File: config.mk
export PLATFORM = ihp-sg13g2
export DESIGN_NAME = alu_arbiter
export DESIGN_NICKNAME = d
export VERILOG_FILES = /design/src/rtl/alu_arbiter.sv
export SDC_FILE = /design/constraint.sdc
export NUM_CORES = 1
export LEC_CHECK = 0
export BUFFER_PORTS_ARGS = -buffer_cell sg13g2_buf_4
export CAP_MARGIN = 20
export CORE_ASPECT_RATIO = 0.8
export CORE_MARGIN = 22
export CORE_UTILIZATION = 50
export DETAILED_ROUTE_END_ITERATION = 8
export GPL_TIMING_DRIVEN = 0
export HOLD_SLACK_MARGIN = 0.1
export PLACE_DENSITY = 0.95
export SLEW_MARGIN = 15
export SYNTH_ARGS = -nofsm -noshare
export SYNTH_HDL_FRONTEND = slang
export SYNTH_SLANG_ARGS = --single-unit
File: constraint.sdc
create_clock -name clk -period 3.2 [get_ports clk]
set_input_delay 0.32 -clock clk [delete_from_list [all_inputs] [get_ports clk]]
set_output_delay 0.32 -clock clk [all_outputs]
set_load 0.02 [all_outputs]
File: src/rtl/alu_arbiter.sv
// rtl/alu_arbiter.sv - two-requester round-robin front end for a shared multi-cycle ALU
// Operands are held on the registered ALU drive for SETTLE cycles, then the result is captured.
module alu_arbiter #(
    parameter int unsigned SETTLE = 4
) (
    input  logic        clk,
    input  logic        reset_n,
    input  logic        req0_valid,
    input  logic        req1_valid,
    output logic        req0_ready,
    output logic        req1_ready,
    input  logic [63:0] req0_a,
    input  logic [63:0] req0_b,
    input  logic [63:0] req1_a,
    input  logic [63:0] req1_b,
    input  logic [2:0]  req0_op,
    input  logic [2:0]  req1_op,
    output logic [63:0] alu_a,
    output logic [63:0] alu_b,
    output logic [2:0]  alu_cntrl,
    input  logic [63:0] alu_result,
    input  logic        alu_negative,
    input  logic        alu_zero,
    input  logic        alu_overflow,
    input  logic        alu_carry_out,
    output logic        rsp_valid,
    output logic        rsp_id,
    output logic [63:0] rsp_result,
    output logic [3:0]  rsp_flags,
    output logic        busy
);

    typedef enum logic [1:0] {
        ST_IDLE = 2'd0,
        ST_WAIT = 2'd1,
        ST_RESP = 2'd2
    } state_e;

    state_e      state_q, state_d;
    logic [7:0]  cnt_q, cnt_d;
    logic        last_q, last_d;
    logic        id_q, id_d;
    logic [63:0] alu_a_q, alu_a_d;
    logic [63:0] alu_b_q, alu_b_d;
    logic [2:0]  alu_cntrl_q, alu_cntrl_d;
    logic [63:0] rsp_result_q, rsp_result_d;
    logic [3:0]  rsp_flags_q, rsp_flags_d;
    logic        rsp_id_q, rsp_id_d;
    logic        grant;

    always_comb begin
        state_d      = state_q;
        cnt_d        = cnt_q;
        last_d       = last_q;
        id_d         = id_q;
        alu_a_d      = alu_a_q;
        alu_b_d      = alu_b_q;
        alu_cntrl_d  = alu_cntrl_q;
        rsp_result_d = rsp_result_q;
        rsp_flags_d  = rsp_flags_q;
        rsp_id_d     = rsp_id_q;
        grant        = 1'b0;
        req0_ready   = 1'b0;
        req1_ready   = 1'b0;

        case (state_q)
            ST_IDLE: begin
                // On a tie the requester that was not served last wins.
                if (req0_valid && req1_valid) begin
                    grant = ~last_q;
                end else begin
                    grant = req1_valid;
                end
                req0_ready = req0_valid && !grant;
                req1_ready = req1_valid && grant;
                if (req0_ready || req1_ready) begin
                    alu_a_d     = grant ? req1_a  : req0_a;
                    alu_b_d     = grant ? req1_b  : req0_b;
                    alu_cntrl_d = grant ? req1_op : req0_op;
                    id_d        = grant;
                    last_d      = grant;
                    cnt_d       = 8'(SETTLE - 1);
                    state_d     = ST_WAIT;
                end
            end
            ST_WAIT: begin
                if (cnt_q == 8'd0) begin
                    rsp_result_d = alu_result;
                    rsp_flags_d  = {alu_negative, alu_zero, alu_overflow, alu_carry_out};
                    rsp_id_d     = id_q;
                    state_d      = ST_RESP;
                end else begin
                    cnt_d = cnt_q - 8'd1;
                end
            end
            ST_RESP: begin
                state_d = ST_IDLE;
            end
            default: begin
                state_d = ST_IDLE;
            end
        endcase
    end

    always_ff @(posedge clk or negedge reset_n) begin
        if (!reset_n) begin
            state_q      <= ST_IDLE;
            cnt_q        <= 8'd0;
            last_q       <= 1'b1;
            id_q         <= 1'b0;
            alu_a_q      <= 64'd0;
            alu_b_q      <= 64'd0;
            alu_cntrl_q  <= 3'b000;
            rsp_result_q <= 64'd0;
            rsp_flags_q  <= 4'd0;
            rsp_id_q     <= 1'b0;
        end else begin
            state_q      <= state_d;
            cnt_q        <= cnt_d;
            last_q       <= last_d;
            id_q         <= id_d;
            alu_a_q      <= alu_a_d;
            alu_b_q      <= alu_b_d;
            alu_cntrl_q  <= alu_cntrl_d;
            rsp_result_q <= rsp_result_d;
            rsp_flags_q  <= rsp_flags_d;
            rsp_id_q     <= rsp_id_d;
        end
    end

    assign alu_a      = alu_a_q;
    assign alu_b      = alu_b_q;
    assign alu_cntrl  = alu_cntrl_q;
    assign rsp_result = rsp_result_q;
    assign rsp_flags  = rsp_flags_q;
    assign rsp_id     = rsp_id_q;
    assign rsp_valid  = (state_q == ST_RESP);
    assign busy       = (state_q != ST_IDLE);

endmodule

==> key figures, run 1 <==
Cells and area
  • Post-Layout Inst Area: 28800 um^2
  • Area Overhead vs Synth: 52.5%
  • Finished Layout Cells: about 1700
  • Final core utilization: 77.9%
  • Number of fill cells: about 1200
  • Final-stage net count: approximately 2000
  • # diodes: 0
  • Share of layout cells above drive strength 1: 37.6%

Drt
  • Final wirelength: around 65000 um
  • Vias per inst: 6.06
  • Metal3 WL: 28100 um
  • Drt pass-1 iters: 5
  • Detail Route Antenna Nets: 0
  • WL/cell: 39.0 um
  • Starting DRT DRC Count: slightly below 700
  • Metal4 wire length: between 3000 and 4000 um
  • Metal2 wire length: about 33000 um
  • Post-route DRC: 0
  • DR vias: about 10000

Place
  • Area after DPL: ~27000 um^2
  • GP Congestion: 0.662
  • IO Port Bufs: approximately 540
  • Worst slack, placed: roughly 1100 ps
  • Hpwl dp: 52500 um
  • Inst Count DP: 1622

Clock network
  • Hold Buf Count CTS: 0
  • Htree depth: 2
  • Max Root-Sink Buffers: 3
  • Post-CTS setup buffer count: 0
  • Clock latency on the worst-skew pair: ~300 ps
  • # clock sinks: between 200 and 250
  • CTS tree: done
  • CTS resizes: 0
  • Clk root buf: buf_8
  • Reg clk slew, reported paths: 30 ps
  • TritonCTS Buffers: 32

Hold path
  • Cells on Worst Hold Path: 2
  • Hold path start: alu_result[12]
  • Worst min path class: primary input to register
  • Hold Path Sink: rsp_result[12]$_DFFE_PN0P_

Global route
  • Grt ovf: 0
  • First-pass GRT wire length: roughly 90000 um
  • Largest net degree at the start of global routing: 9
  • Initial antenna violation count: 0
  • GRT Overall Usage: ~14%
  • Vias in the first global route: just over 10000

Setup path
  • WP data required: 2880 ps
  • Max incr delay on CP: around 270 ps
  • CP endpoint kind: output pin
  • CP top delay family: buffers and inverters
  • Crit-path cells: o21ai_1 > buf_2 > buf_8 > buf_1 > buf_2 > buf_1 > nor2b_1 > buf_4
  • Critical Path Fanout Max: 8
  • Worst Setup Start Kind: register
  • Crit-path slowest cell: buf_1
  • Critical R2R Launch: cnt_q[0]$_DFFE_PN0P_
  • WP buf/inv: 6
  • Reg-to-reg slack, setup: 1470 ps
  • Worst R2R Path Depth: 10
  • Crit path kind: register to output pin
  • R2R Path End: rsp_result[61]$_DFFE_PN0P_
  • Crit path DAT: approximately 1900 ps

Flow run
  • # Max-Cap Violations: 0

Power
  • Peak supply drop: 5.85 mV
  • Power Total: 12.4 mW
  • Sw Ratio: 27.8%
  • Net Switching: around 3.5 mW
  • Leak pwr: about 850 nW
  • Internal Power: around 9 mW
  • Power per cell area: approximately 430 nW/um^2
  • Clock network fraction of design power: between 10% and 20%
  • Register share of total power: between 40% and 50%
  • Combinational share of power: 36.3%

Floorplanning
  • Num tapcells: 0
  • Die width: 261 um
  • Total die area: ~57000 um^2
  • Die Ht: roughly 220 um
  • Rows: 45
  • Core area: roughly 37000 um^2
  • Starting Density: between 50% and 60%
  • Ports: 538

Synth
  • Most area-hungry cell type in the Yosys netlist: dfrbpq_1
  • Synthesized flop and latch total: ~210
  • Sequential area share after synthesis: between 50% and 60%
  • Syn Area/Cell: between 15 and 20 um^2
  • Synth area leaders: dfrbpq_1 55%, mux2_1 21%, inv_1 6.4%
  • Most common cell in the synthesized netlist: inv_1
  • Mapped Area: 18900 um^2
  • Cells after synthesis: a little under 1000
  • Syn Nets: ~1300
  • Main flop type after synthesis: dfrbpq_1
  • Post-synth top area share: between 50% and 60%
  • Synth cell types: 29
  • Warnings from Yosys: 1
  • Commonest cells in the netlist: 221 x inv_1, 214 x mux2_1, 212 x dfrbpq_1, 114 x nor2_1, 109 x a22oi_1

Timing
  • Min Hold Slack: approximately 210 ps
  • Worst-Margin Slew: between 300 and 400 ps
  • Final Setup Violations: 0
  • RSZ-0062 raised after global routing: false
  • Max-fanout violation count: 0
  • Top achievable clock speed: 461 MHz
  • Crit path time final: 2170 ps
  • Max-slew violation count: 0
  • Final WS setup: ~1000 ps
  • Rel. slew slack: approximately 86%
  • Final hold violations: 0
  • Setup TNS: 0 ps
  • Clock Skew: ~8.7 ps
  • Final worst-path cycle share: 67.8%

Outcome
  • Status: finished clean
-- layout by cell type (no fill, tap or decap) --
cell        n
nor2b_1     2
o21ai_1    11
buf_2      21
nand2b_2    1
dfrbpq_1  212
buf_8      16
a22oi_1   109
buf_1     127
or2_2       1
or3_1       1
nor2_2      1
buf_4     538
mux2_2     10
nor3_2      1
nand4_1     1
inv_1     221
nor4_1      1
inv_4       1
nand2b_1    1
nor2_1    114
nor3_1      5
a21oi_2     1
a21oi_1     1
mux2_1    214
buf_16     30
nand2_1    10
nand2_2     1
and2_1      1
nand3_1     2
a21o_1      1
-- routing by layer --
metal   track usage, %  vias up  part of all wire [%]
Metal5               0        -                 0.026
Metal3            22.2      409                    44
Metal2            36.8     4866                    52
Metal4           0.542        3                   4.8
Metal1               -     4751                     -
-- worst max-delay path by stage --
| stage | startpoint | end | slack (ps) | depth (start not counted) |
|---|---|---|---|---|
| after detailed placement | req0_valid | req0_ready | 1090 | 10 |
| final | last_q$_DFFE_PN1P_ | req0_ready | 1030 | 8 |
| after global routing | last_q$_DFFE_PN1P_ | req0_ready | 900 | 8 |
| after floorplan | req0_valid | req0_ready | 1910 | 6 |
| after CTS | last_q$_DFFE_PN1P_ | req0_ready | 1030 | 8 |
| after global placement | reset_n | alu_b[53]$_DFFE_PN0P_ | 1240 | 1 |
-- logic make-up after synthesis --
| group | Yosys count | synth area share, % |
|---|---|---|
| mux | 224 | 21.6 |
| flops | 212 | 55.1 |
| buf+inv | 286 | 10.5 |
| simple gates | 143 | 5.82 |
| compound gates | 123 | 6.99 |
-- state kept, by name (all words and copies together) (netlist names) --
register    flops
alu_a          64
alu_b          64
alu_cntrl       3
cnt_q           8
id_q            1
last_q          1
rsp_flags       4
rsp_id          1
rsp_result     64
state_q         2
-- layout make-up --
class | instances | area [um^2] | area share [%]
buffer | 65 | 773 | 2.69
clock inverter | 1 | 10.9 | 0.0379
timing repair buffer | 634 | 8500 | 29.5
clock buffer | 33 | 1390 | 4.83
inverter | 221 | 1200 | 4.18
sequential | 212 | 10400 | 36.1
multi-input combinational | 490 | 6500 | 22.6
-- worst register-to-register path, delay by kind of cell, from the launching register on --
| kind | cells | stage delay [ps] |
|---|---|---|
| buf+inv | 6 | 830 |
| simple gates | 3 | 360 |
| flops | 1 | 210 |
| mux | 1 | 180 |
-- power groups by stage --
stage / registers (mW) / clock network, mW / logic, mW
6_report: 5.74 / 2.17 / 4.50
3_5_place_dp: 5.72 / 0 / 4.43
5_1_grt: 5.82 / 2.24 / 4.73
3_3_place_gp: 5.66 / 0 / 4.23
4_1_cts: 5.73 / 2.16 / 4.50
2_1_floorplan: 6.25 / 0 / 1.48
(Power assumes the default switching activity.)
==> run 2, diff against run 1 <==
Settings changed: ABC_AREA from default to 1, CORE_UTILIZATION 50 to 47, PLACE_DENSITY 0.95 to 0.92.
Clock period 3.2 ns to 2.1 ns, I/O delays scaled along.
==> run 2 against run 1 <==
Non-clock buffer count grew 134. Worst hold slack worse by 100 ps. Clock power is 56% higher. First-iteration DRC count rose by 73%. Critical path type is now register to register. Critical endpoint is now alu_a[1]$_DFFE_PN0P_. Largest power group unchanged.
==> key figures, run 2 <==
Floorplanning
  • Die width: 258 um (was 261 um)
  • Rows: 45 (unchanged)
  • Num tapcells: 0 (unchanged)
  • Die Ht: 215 um (was 218 um)
  • Ports: 538 (unchanged)
  • Core area: 36300 um^2 (was 36900 um^2)
  • Total die area: 55400 um^2 (was 56900 um^2)
  • Starting Density: 47.3% (was 51.1%)

Timing
  • Clock Skew: 11.0 ps (was 8.66 ps)
  • Worst-Margin Slew: 364 ps (was 346 ps)
  • Max-slew violation count: 0 (unchanged)
  • Min Hold Slack: 106 ps (was 207 ps)
  • Final Setup Violations: 0 (unchanged)
  • Crit path time final: approximately 2000 ps
  • Rel. slew slack: 85.5% (was 86.2%)
  • Final hold violations: 0 (unchanged)
  • Final worst-path cycle share: between 90% and 100%
  • Top achievable clock speed: between 500 and 600 MHz
  • Max-fanout violation count: 0 (unchanged)

Global route
  • Vias in the first global route: 11700 (was 10300)
  • GRT Overall Usage: 17.8% (was 14.5%)
  • Grt ovf: 0 (unchanged)
  • First-pass GRT wire length: 107000 um (was 91200 um)
  • Largest net degree at the start of global routing: 9 (unchanged)
  • Initial antenna violation count: 0 (unchanged)

Power
  • Power per cell area: 349 nW/um^2 (was 431 nW/um^2)
  • Leak pwr: 813 nW (was 850 nW)
  • Peak supply drop: 6.88 mV (was 5.85 mV)
  • Power Total: 10.2 mW (was 12.4 mW)

Place
  • GP Congestion: 0.650 (was 0.662)
  • IO Port Bufs: 537 (unchanged)
  • Inst Count DP: 1708 (was 1622)
  • Hpwl dp: 51300 um (was 52500 um)

Synth
  • Syn Area/Cell: 16.0 um^2 (was 19.1 um^2)
  • Synth area leaders: dfrbpq_1 60%, nand2_1 17%, nand3_1 6.4% (was dfrbpq_1 55%, mux2_1 21%, inv_1 6.4%)
  • Commonest cells in the netlist: 413 x nand2_1, 212 x dfrbpq_1, 121 x nand3_1, 94 x o21ai_1, 83 x inv_1 (was 221 x inv_1, 214 x mux2_1, 212 x dfrbpq_1, 114 x nor2_1, 109 x a22oi_1)
  • Most common cell in the synthesized netlist: nand2_1 (was inv_1)
  • Post-synth top area share: 60.4% (was 55.1%)
  • Syn Nets: 1407 (was 1322)
  • Most area-hungry cell type in the Yosys netlist: dfrbpq_1 (unchanged)
  • Synth cell types: 19 (was 29)
  • Cells after synthesis: 1073 (was 988)
  • Warnings from Yosys: 1 (unchanged)
  • Mapped Area: 17200 um^2 (was 18900 um^2)
  • Sequential area share after synthesis: 60.4% (was 55.1%)
  • Synthesized flop and latch total: 212 (unchanged)
  • Main flop type after synthesis: dfrbpq_1 (unchanged)

Clock network
  • TritonCTS Buffers: 32 (unchanged)
  • Htree depth: 2 (unchanged)
  • Max Root-Sink Buffers: 3 (unchanged)
  • # clock sinks: 212 (unchanged)
  • Clk root buf: buf_8 (unchanged)
  • Reg clk slew, reported paths: 30 ps (about the same)
  • CTS tree: done (unchanged)
  • Clock latency on the worst-skew pair: 300 ps (about the same)

Drt
  • DR vias: 12100 (was 10000)
  • Detail Route Antenna Nets: 0 (unchanged)
  • Post-route DRC: 0 (unchanged)
  • Drt pass-1 iters: 5 (unchanged)
  • Vias per inst: 6.46 (was 6.06)
  • Starting DRT DRC Count: 1200 (was 693)
  • Final wirelength: 77000 um (was 64500 um)
  • WL/cell: 41.0 um (was 39.0 um)

Hold path
  • Worst min path class: primary input to register (unchanged)

Outcome
  • Status: finished clean (unchanged)

Setup path
  • Critical Path Fanout Max: 8 (unchanged)
  • Worst Setup Start Kind: register (unchanged)
  • CP endpoint kind: register (was output pin)
  • Crit path kind: register to register (was register to output pin)
  • Crit path DAT: 2170 ps (was 1850 ps)
  • WP data required: 2280 ps (was 2880 ps)

Cells and area
  • # diodes: 0 (unchanged)
  • Area Overhead vs Synth: 70.3% (was 52.5%)
  • Share of layout cells above drive strength 1: 32.0% (was 37.6%)
  • Final-stage net count: 2211 (was 1990)
  • Commonest non-fill, non-tap cell in the layout: buf_4 (unchanged)
  • Number of fill cells: 1131 (was 1237)
  • Finished Layout Cells: 1877 (was 1656)
  • Most frequent cells in the layout: 538 x buf_4, 413 x nand2_1, 212 x dfrbpq_1, 138 x buf_1, 132 x dlygate4sd3_1 (was 538 x buf_4, 221 x inv_1, 214 x mux2_1, 212 x dfrbpq_1, 127 x buf_1)

Flow run
  • # Max-Cap Violations: 0 (unchanged)
==> run 2: repair_timing <==
| action | in CTS | in global routing |
|---|---|---|
| endpoints found under the setup margin | 0 | 13 |
| setup buffers | 0 | 3 |
| resized for setup | 0 | 4 |
| hold buffers | 127 | 5 |
| hold endpoints to repair | 114 | 5 |
==> run 2: where the power goes <==
group | internal (mW) | switching (mW) | total (mW)
sequential | 5.47 | 0.103 | 5.57
combinational | 0.727 | 0.541 | 1.27
clock | 2.11 | 1.28 | 3.39
==> run 2: path summary, 6_finish.rpt <==
kind	cells after the start	slack [ps]	startpoint	endpoint
worst max-delay path	13	110	state_q[0]$_DFFE_PN0P_	alu_a[1]$_DFFE_PN0P_
worst min-delay path	3	110	alu_overflow	rsp_flags[1]$_DFFE_PN0P_
worst max register to register	13	110	state_q[0]$_DFFE_PN0P_	alu_a[1]$_DFFE_PN0P_
worst min register to register	2	290	rsp_result[61]$_DFFE_PN0P_	rsp_result[61]$_DFFE_PN0P_
max in group asynchronous	6	670	reset_n	alu_a[20]$_DFFE_PN0P_
min in group asynchronous	3	520	reset_n	alu_b[43]$_DFFE_PN0P_
==> run 2: cell families (layout without fill, tap and decap cells) <==
| family | after synthesis | count (layout) | synth area share, % |
|---|---|---|---|
| AOI/OAI and AO/OA | 121 | 121 | 6.43 |
| xor gates and xnor gates | 3 | 3 | 0.253 |
| buffers and inverters | 146 | 950 | 6.30 |
| DFF | 212 | 212 | 60.4 |
| and+or+nand+nor | 591 | 591 | 26.6 |
==> run 2: through the flow <==
| stage | instance area, um^2 | worst slack (ps) | util [%] | setup TNS (ps) |
|---|---|---|---|---|
| 2_1_floorplan | 17200 | 978 | - | 0 |
| 3_3_place_gp | 25000 | 226 | 68.8 | 0 |
| 3_5_place_dp | 25700 | 262 | 70.7 | 0 |
| 4_1_cts | 29200 | 84.1 | 80.3 | 0 |
| 5_1_grt | 29300 | -1.77 | 80.6 | -1.77 |
| 6_report | 29300 | 109 | 80.6 | 0 |
==> run 2: layout make-up <==
type	count	area, um^2	share of cell area [%]
multi-input combinational	715	5720	19.5
timing repair buffer	770	10700	36.5
buffer	63	631	2.16
clock inverter	1	10.9	0.0372
sequential	212	10400	35.5
inverter	83	452	1.54
clock buffer	33	1390	4.74
==> run 2: critical path: stages, from the launching register on <==
cell and delay (ps):
dfrbpq_1 200, nor2_1 50, inv_1 70, nor3_1 70, nor2_1 140, nand2_1 80, inv_1 80, buf_2 120
buf_2 180, buf_1 140, buf_1 210, nand2_1 90, nand3_1 60, dlygate4sd3_1 380
==> run 2: per-layer routing <==
| layer | GRT usage [%] | up-vias | wire [um] |
|---|---|---|---|
| Metal1 | - | 5189 | - |
| Metal2 | 45.8 | 5845 | 36600 |
| Metal3 | 24.4 | 1061 | 30400 |
| Metal4 | 3.96 | 28 | 9670 |
| Metal5 | 0 | - | 288 |
==> run 3, diff against run 2 <==
Settings changed: CORE_UTILIZATION 47 to 50, PLACE_DENSITY 0.92 to 0.95.
Clock period 2.1 ns to 2.4 ns, I/O delays scaled along.
==> run 3 against run 2 <==
Final cell count shrank 6.9%. Power is 15% lower. First-iteration DRC count down 39%. Worst setup slack better by 300 ps. Global-route usage down 1.8 points. Critical path depth down 3. Sequential share of layout area is 2.8 points higher. Combinational power down 26%. Worst hold slack improved by 5.4 ps. Non-clock buffer count down 130. Die area is 4.9% lower. Design area is 7.3% lower. Largest cell class is now flip-flops and latches. Highest routed layer unchanged.
==> key figures, run 3 (same netlist as run 2, synthesis figures left out) <==
Clock network
  • Reg clk slew, reported paths: 30 ps (about the same)
  • Clock latency on the worst-skew pair: 300 ps (about the same)
  • # clock sinks: 212 (unchanged)
  • CTS resizes: 0 (unchanged)
  • CTS tree: done (unchanged)
  • Htree depth: 2 (unchanged)
  • Clk root buf: buf_8 (unchanged)
  • TritonCTS Buffers: 32 (unchanged)
  • Max Root-Sink Buffers: 3 (unchanged)

Cells and area
  • Most frequent cells in the layout: 538 x buf_4, 413 x nand2_1, 212 x dfrbpq_1, 142 x buf_1, 121 x nand3_1 (was 538 x buf_4, 413 x nand2_1, 212 x dfrbpq_1, 138 x buf_1, 132 x dlygate4sd3_1)
  • Final-stage net count: 2081 (was 2211)
  • # diodes: 0 (unchanged)
  • Area Overhead vs Synth: 58.0% (was 70.3%)
  • Finished Layout Cells: 1747 (was 1877)
  • Share of layout cells above drive strength 1: 34.1% (was 32.0%)
  • Final core utilization: 80.8% (was 80.6%)
  • Register Area: 10400 um^2 (unchanged)
  • Commonest non-fill, non-tap cell in the layout: buf_4 (unchanged)
  • Number of fill cells: 1167 (was 1131)
  • Multi-input combinational cell area: 5720 um^2 (unchanged)

Place
  • IO Port Bufs: 537 (unchanged)
  • Inst Count DP: 1710 (was 1708)
  • Hpwl dp: 53500 um (was 51300 um)
  • GP Congestion: 0.646 (was 0.650)
  • Worst slack, placed: 481 ps (was 262 ps)

Drt
  • Final wirelength: 66300 um (was 77000 um)
  • Detail Route Antenna Nets: 0 (unchanged)
  • Metal4 wire length: 4000 um (was 9670 um)
  • Starting DRT DRC Count: 737 (was 1200)
  • DR vias: 10700 (was 12100)
  • Post-route DRC: 0 (unchanged)
  • Metal2 wire length: 33400 um (was 36600 um)
  • WL/cell: 38.0 um (was 41.0 um)
  • Metal3 WL: 28700 um (was 30400 um)
  • Drt pass-1 iters: 4 (was 5)
  • Vias per inst: 6.14 (was 6.46)

Floorplanning
  • Total die area: 52700 um^2 (was 55400 um^2)
  • Core area: 33600 um^2 (was 36300 um^2)
  • Starting Density: 51.1% (was 47.3%)
  • Die Ht: 210 um (was 215 um)
  • Num tapcells: 0 (unchanged)
  • Rows: 43 (was 45)
  • Ports: 538 (unchanged)
  • Die width: 251 um (was 258 um)

Setup path
  • CP endpoint kind: register (unchanged)
  • CP top delay family: buffers and inverters (unchanged)
  • Critical Path Fanout Max: 8 (unchanged)
  • Crit-path slowest cell: buf_1 (was dlygate4sd3_1)
  • WP buf/inv: 5 (was 7)
  • Crit path DAT: 2140 ps (was 2170 ps)
  • WP data required: 2550 ps (was 2280 ps)
  • Crit path kind: register to register (unchanged)
  • Max incr delay on CP: 270 ps (was 380 ps)
  • Worst Setup Start Kind: register (unchanged)
  • Crit-path cells: nor2_2 > nand4_1 > nor3_2 > nand3_1 > buf_4 > buf_8 > buf_1 > buf_8 > buf_1 > o21ai_1 (was nor2_1 > inv_1 > nor3_1 > nor2_1 > nand2_1 > inv_1 > buf_2 > buf_2 > buf_1 > buf_1 > nand2_1 > nand3_1 > dlygate4sd3_1)

Timing
  • RSZ-0062 raised after global routing: false
  • Max-slew violation count: 0 (unchanged)
  • Rel. slew slack: 84.1% (was 85.5%)
  • Top achievable clock speed: 502 MHz (about the same)
  • Final worst-path cycle share: 83.0% (was 94.8%)
  • Clock Skew: 10.5 ps (was 11.0 ps)
  • Max-fanout violation count: 0 (unchanged)
  • Crit path time final: 1990 ps (about the same)
  • Final WS setup: 408 ps (was 109 ps)
  • Final hold violations: 0 (unchanged)
  • Setup TNS: 0 ps (unchanged)
  • Worst-Margin Slew: 398 ps (was 364 ps)
  • Final Setup Violations: 0 (unchanged)

Global route
  • Largest net degree at the start of global routing: 9 (unchanged)
  • First-pass GRT wire length: 92500 um (was 107000 um)
  • GRT Overall Usage: 16.0% (was 17.8%)
  • Grt ovf: 0 (unchanged)
  • Vias in the first global route: 10500 (was 11700)
  • Initial antenna violation count: 0 (unchanged)

Power
  • Peak supply drop: 8.85 mV (was 6.88 mV)
  • Internal Power: 7.15 mW (was 8.30 mW)
  • Power per cell area: 320 nW/um^2 (was 349 nW/um^2)
  • Combinational share of power: 10.7% (was 12.4%)
  • Sw Ratio: 17.8% (was 18.8%)
  • Clock network fraction of design power: 33.3% (was 33.2%)
  • Power Total: 8.70 mW (was 10.2 mW)
  • Register share of total power: 56.0% (was 54.5%)
  • Leak pwr: 713 nW (was 813 nW)
  • Net Switching: 1.55 mW (was 1.93 mW)

Outcome
  • Status: finished clean (unchanged)

Flow run
  • # Max-Cap Violations: 0 (unchanged)

Hold path
  • Worst min path class: primary input to register (unchanged)
## run 3: through the flow
stage               area [um^2]  hold WS, ps
floorplan                 17200          254
global placement          25000          262
detailed placement        25700          278
CTS                       27100          100
global route              27200          100
finish                    27200          111
## run 3: worst paths after layout
| path | start | to | slack [ps] | cells after the start |
|---|---|---|---|---|
| max in group asynchronous | reset_n | alu_b[14]$_DFFE_PN0P_ | 1330 | 5 |
| min in group asynchronous | reset_n | rsp_result[61]$_DFFE_PN0P_ | 260 | 2 |
| worst min-delay path | alu_carry_out | rsp_flags[0]$_DFFE_PN0P_ | 110 | 3 |
| worst max-delay path | cnt_q[0]$_DFFE_PN0P_ | rsp_result[28]$_DFFE_PN0P_ | 410 | 10 |
| worst min register to register | cnt_q[7]$_DFFE_PN0P_ | cnt_q[7]$_DFFE_PN0P_ | 280 | 2 |
| worst max register to register | cnt_q[0]$_DFFE_PN0P_ | rsp_result[28]$_DFFE_PN0P_ | 410 | 10 |
## run 3: cell type report
type / count / area share [%]
multi-input cells: 715 / 21.1
repair buffers: 640 / 31.6
inverters: 83 / 1.66
clock inverters: 1 / 0.0401
clock buffers: 33 / 5.11
flip-flops and latches: 212 / 38.2
plain buffers: 63 / 2.32
## run 3: power by group through the flow
stage               combinational [mW]  sequential (mW)  clock (mW)
floorplan                        0.130             4.98           0
global placement                 0.857             4.90           0
detailed placement               0.908             4.89           0
CTS                              0.925             4.86        2.88
global route                     0.977             4.88        2.99
finish                           0.934             4.87        2.89
## run 3: routing by layer
layer	global-route usage, %	vias up	share of wire (%)
Metal4	1.22	23	6.0
Metal2	40.1	5213	50
Metal3	24.3	565	43
Metal1	-	4920	-
Metal5	0	-	0.37
## run 3: worst min-delay path, stage by stage
cell     delay [ps]
buf_4            60
inv_1            30
o21ai_1          50
## run 3: timing repair
item                                    in CTS  in global routing
endpoints found under the setup margin       0                  0
endpoints found under the hold margin        2                  1
setup buffers                                0                  0
hold buffers                                 2                  1
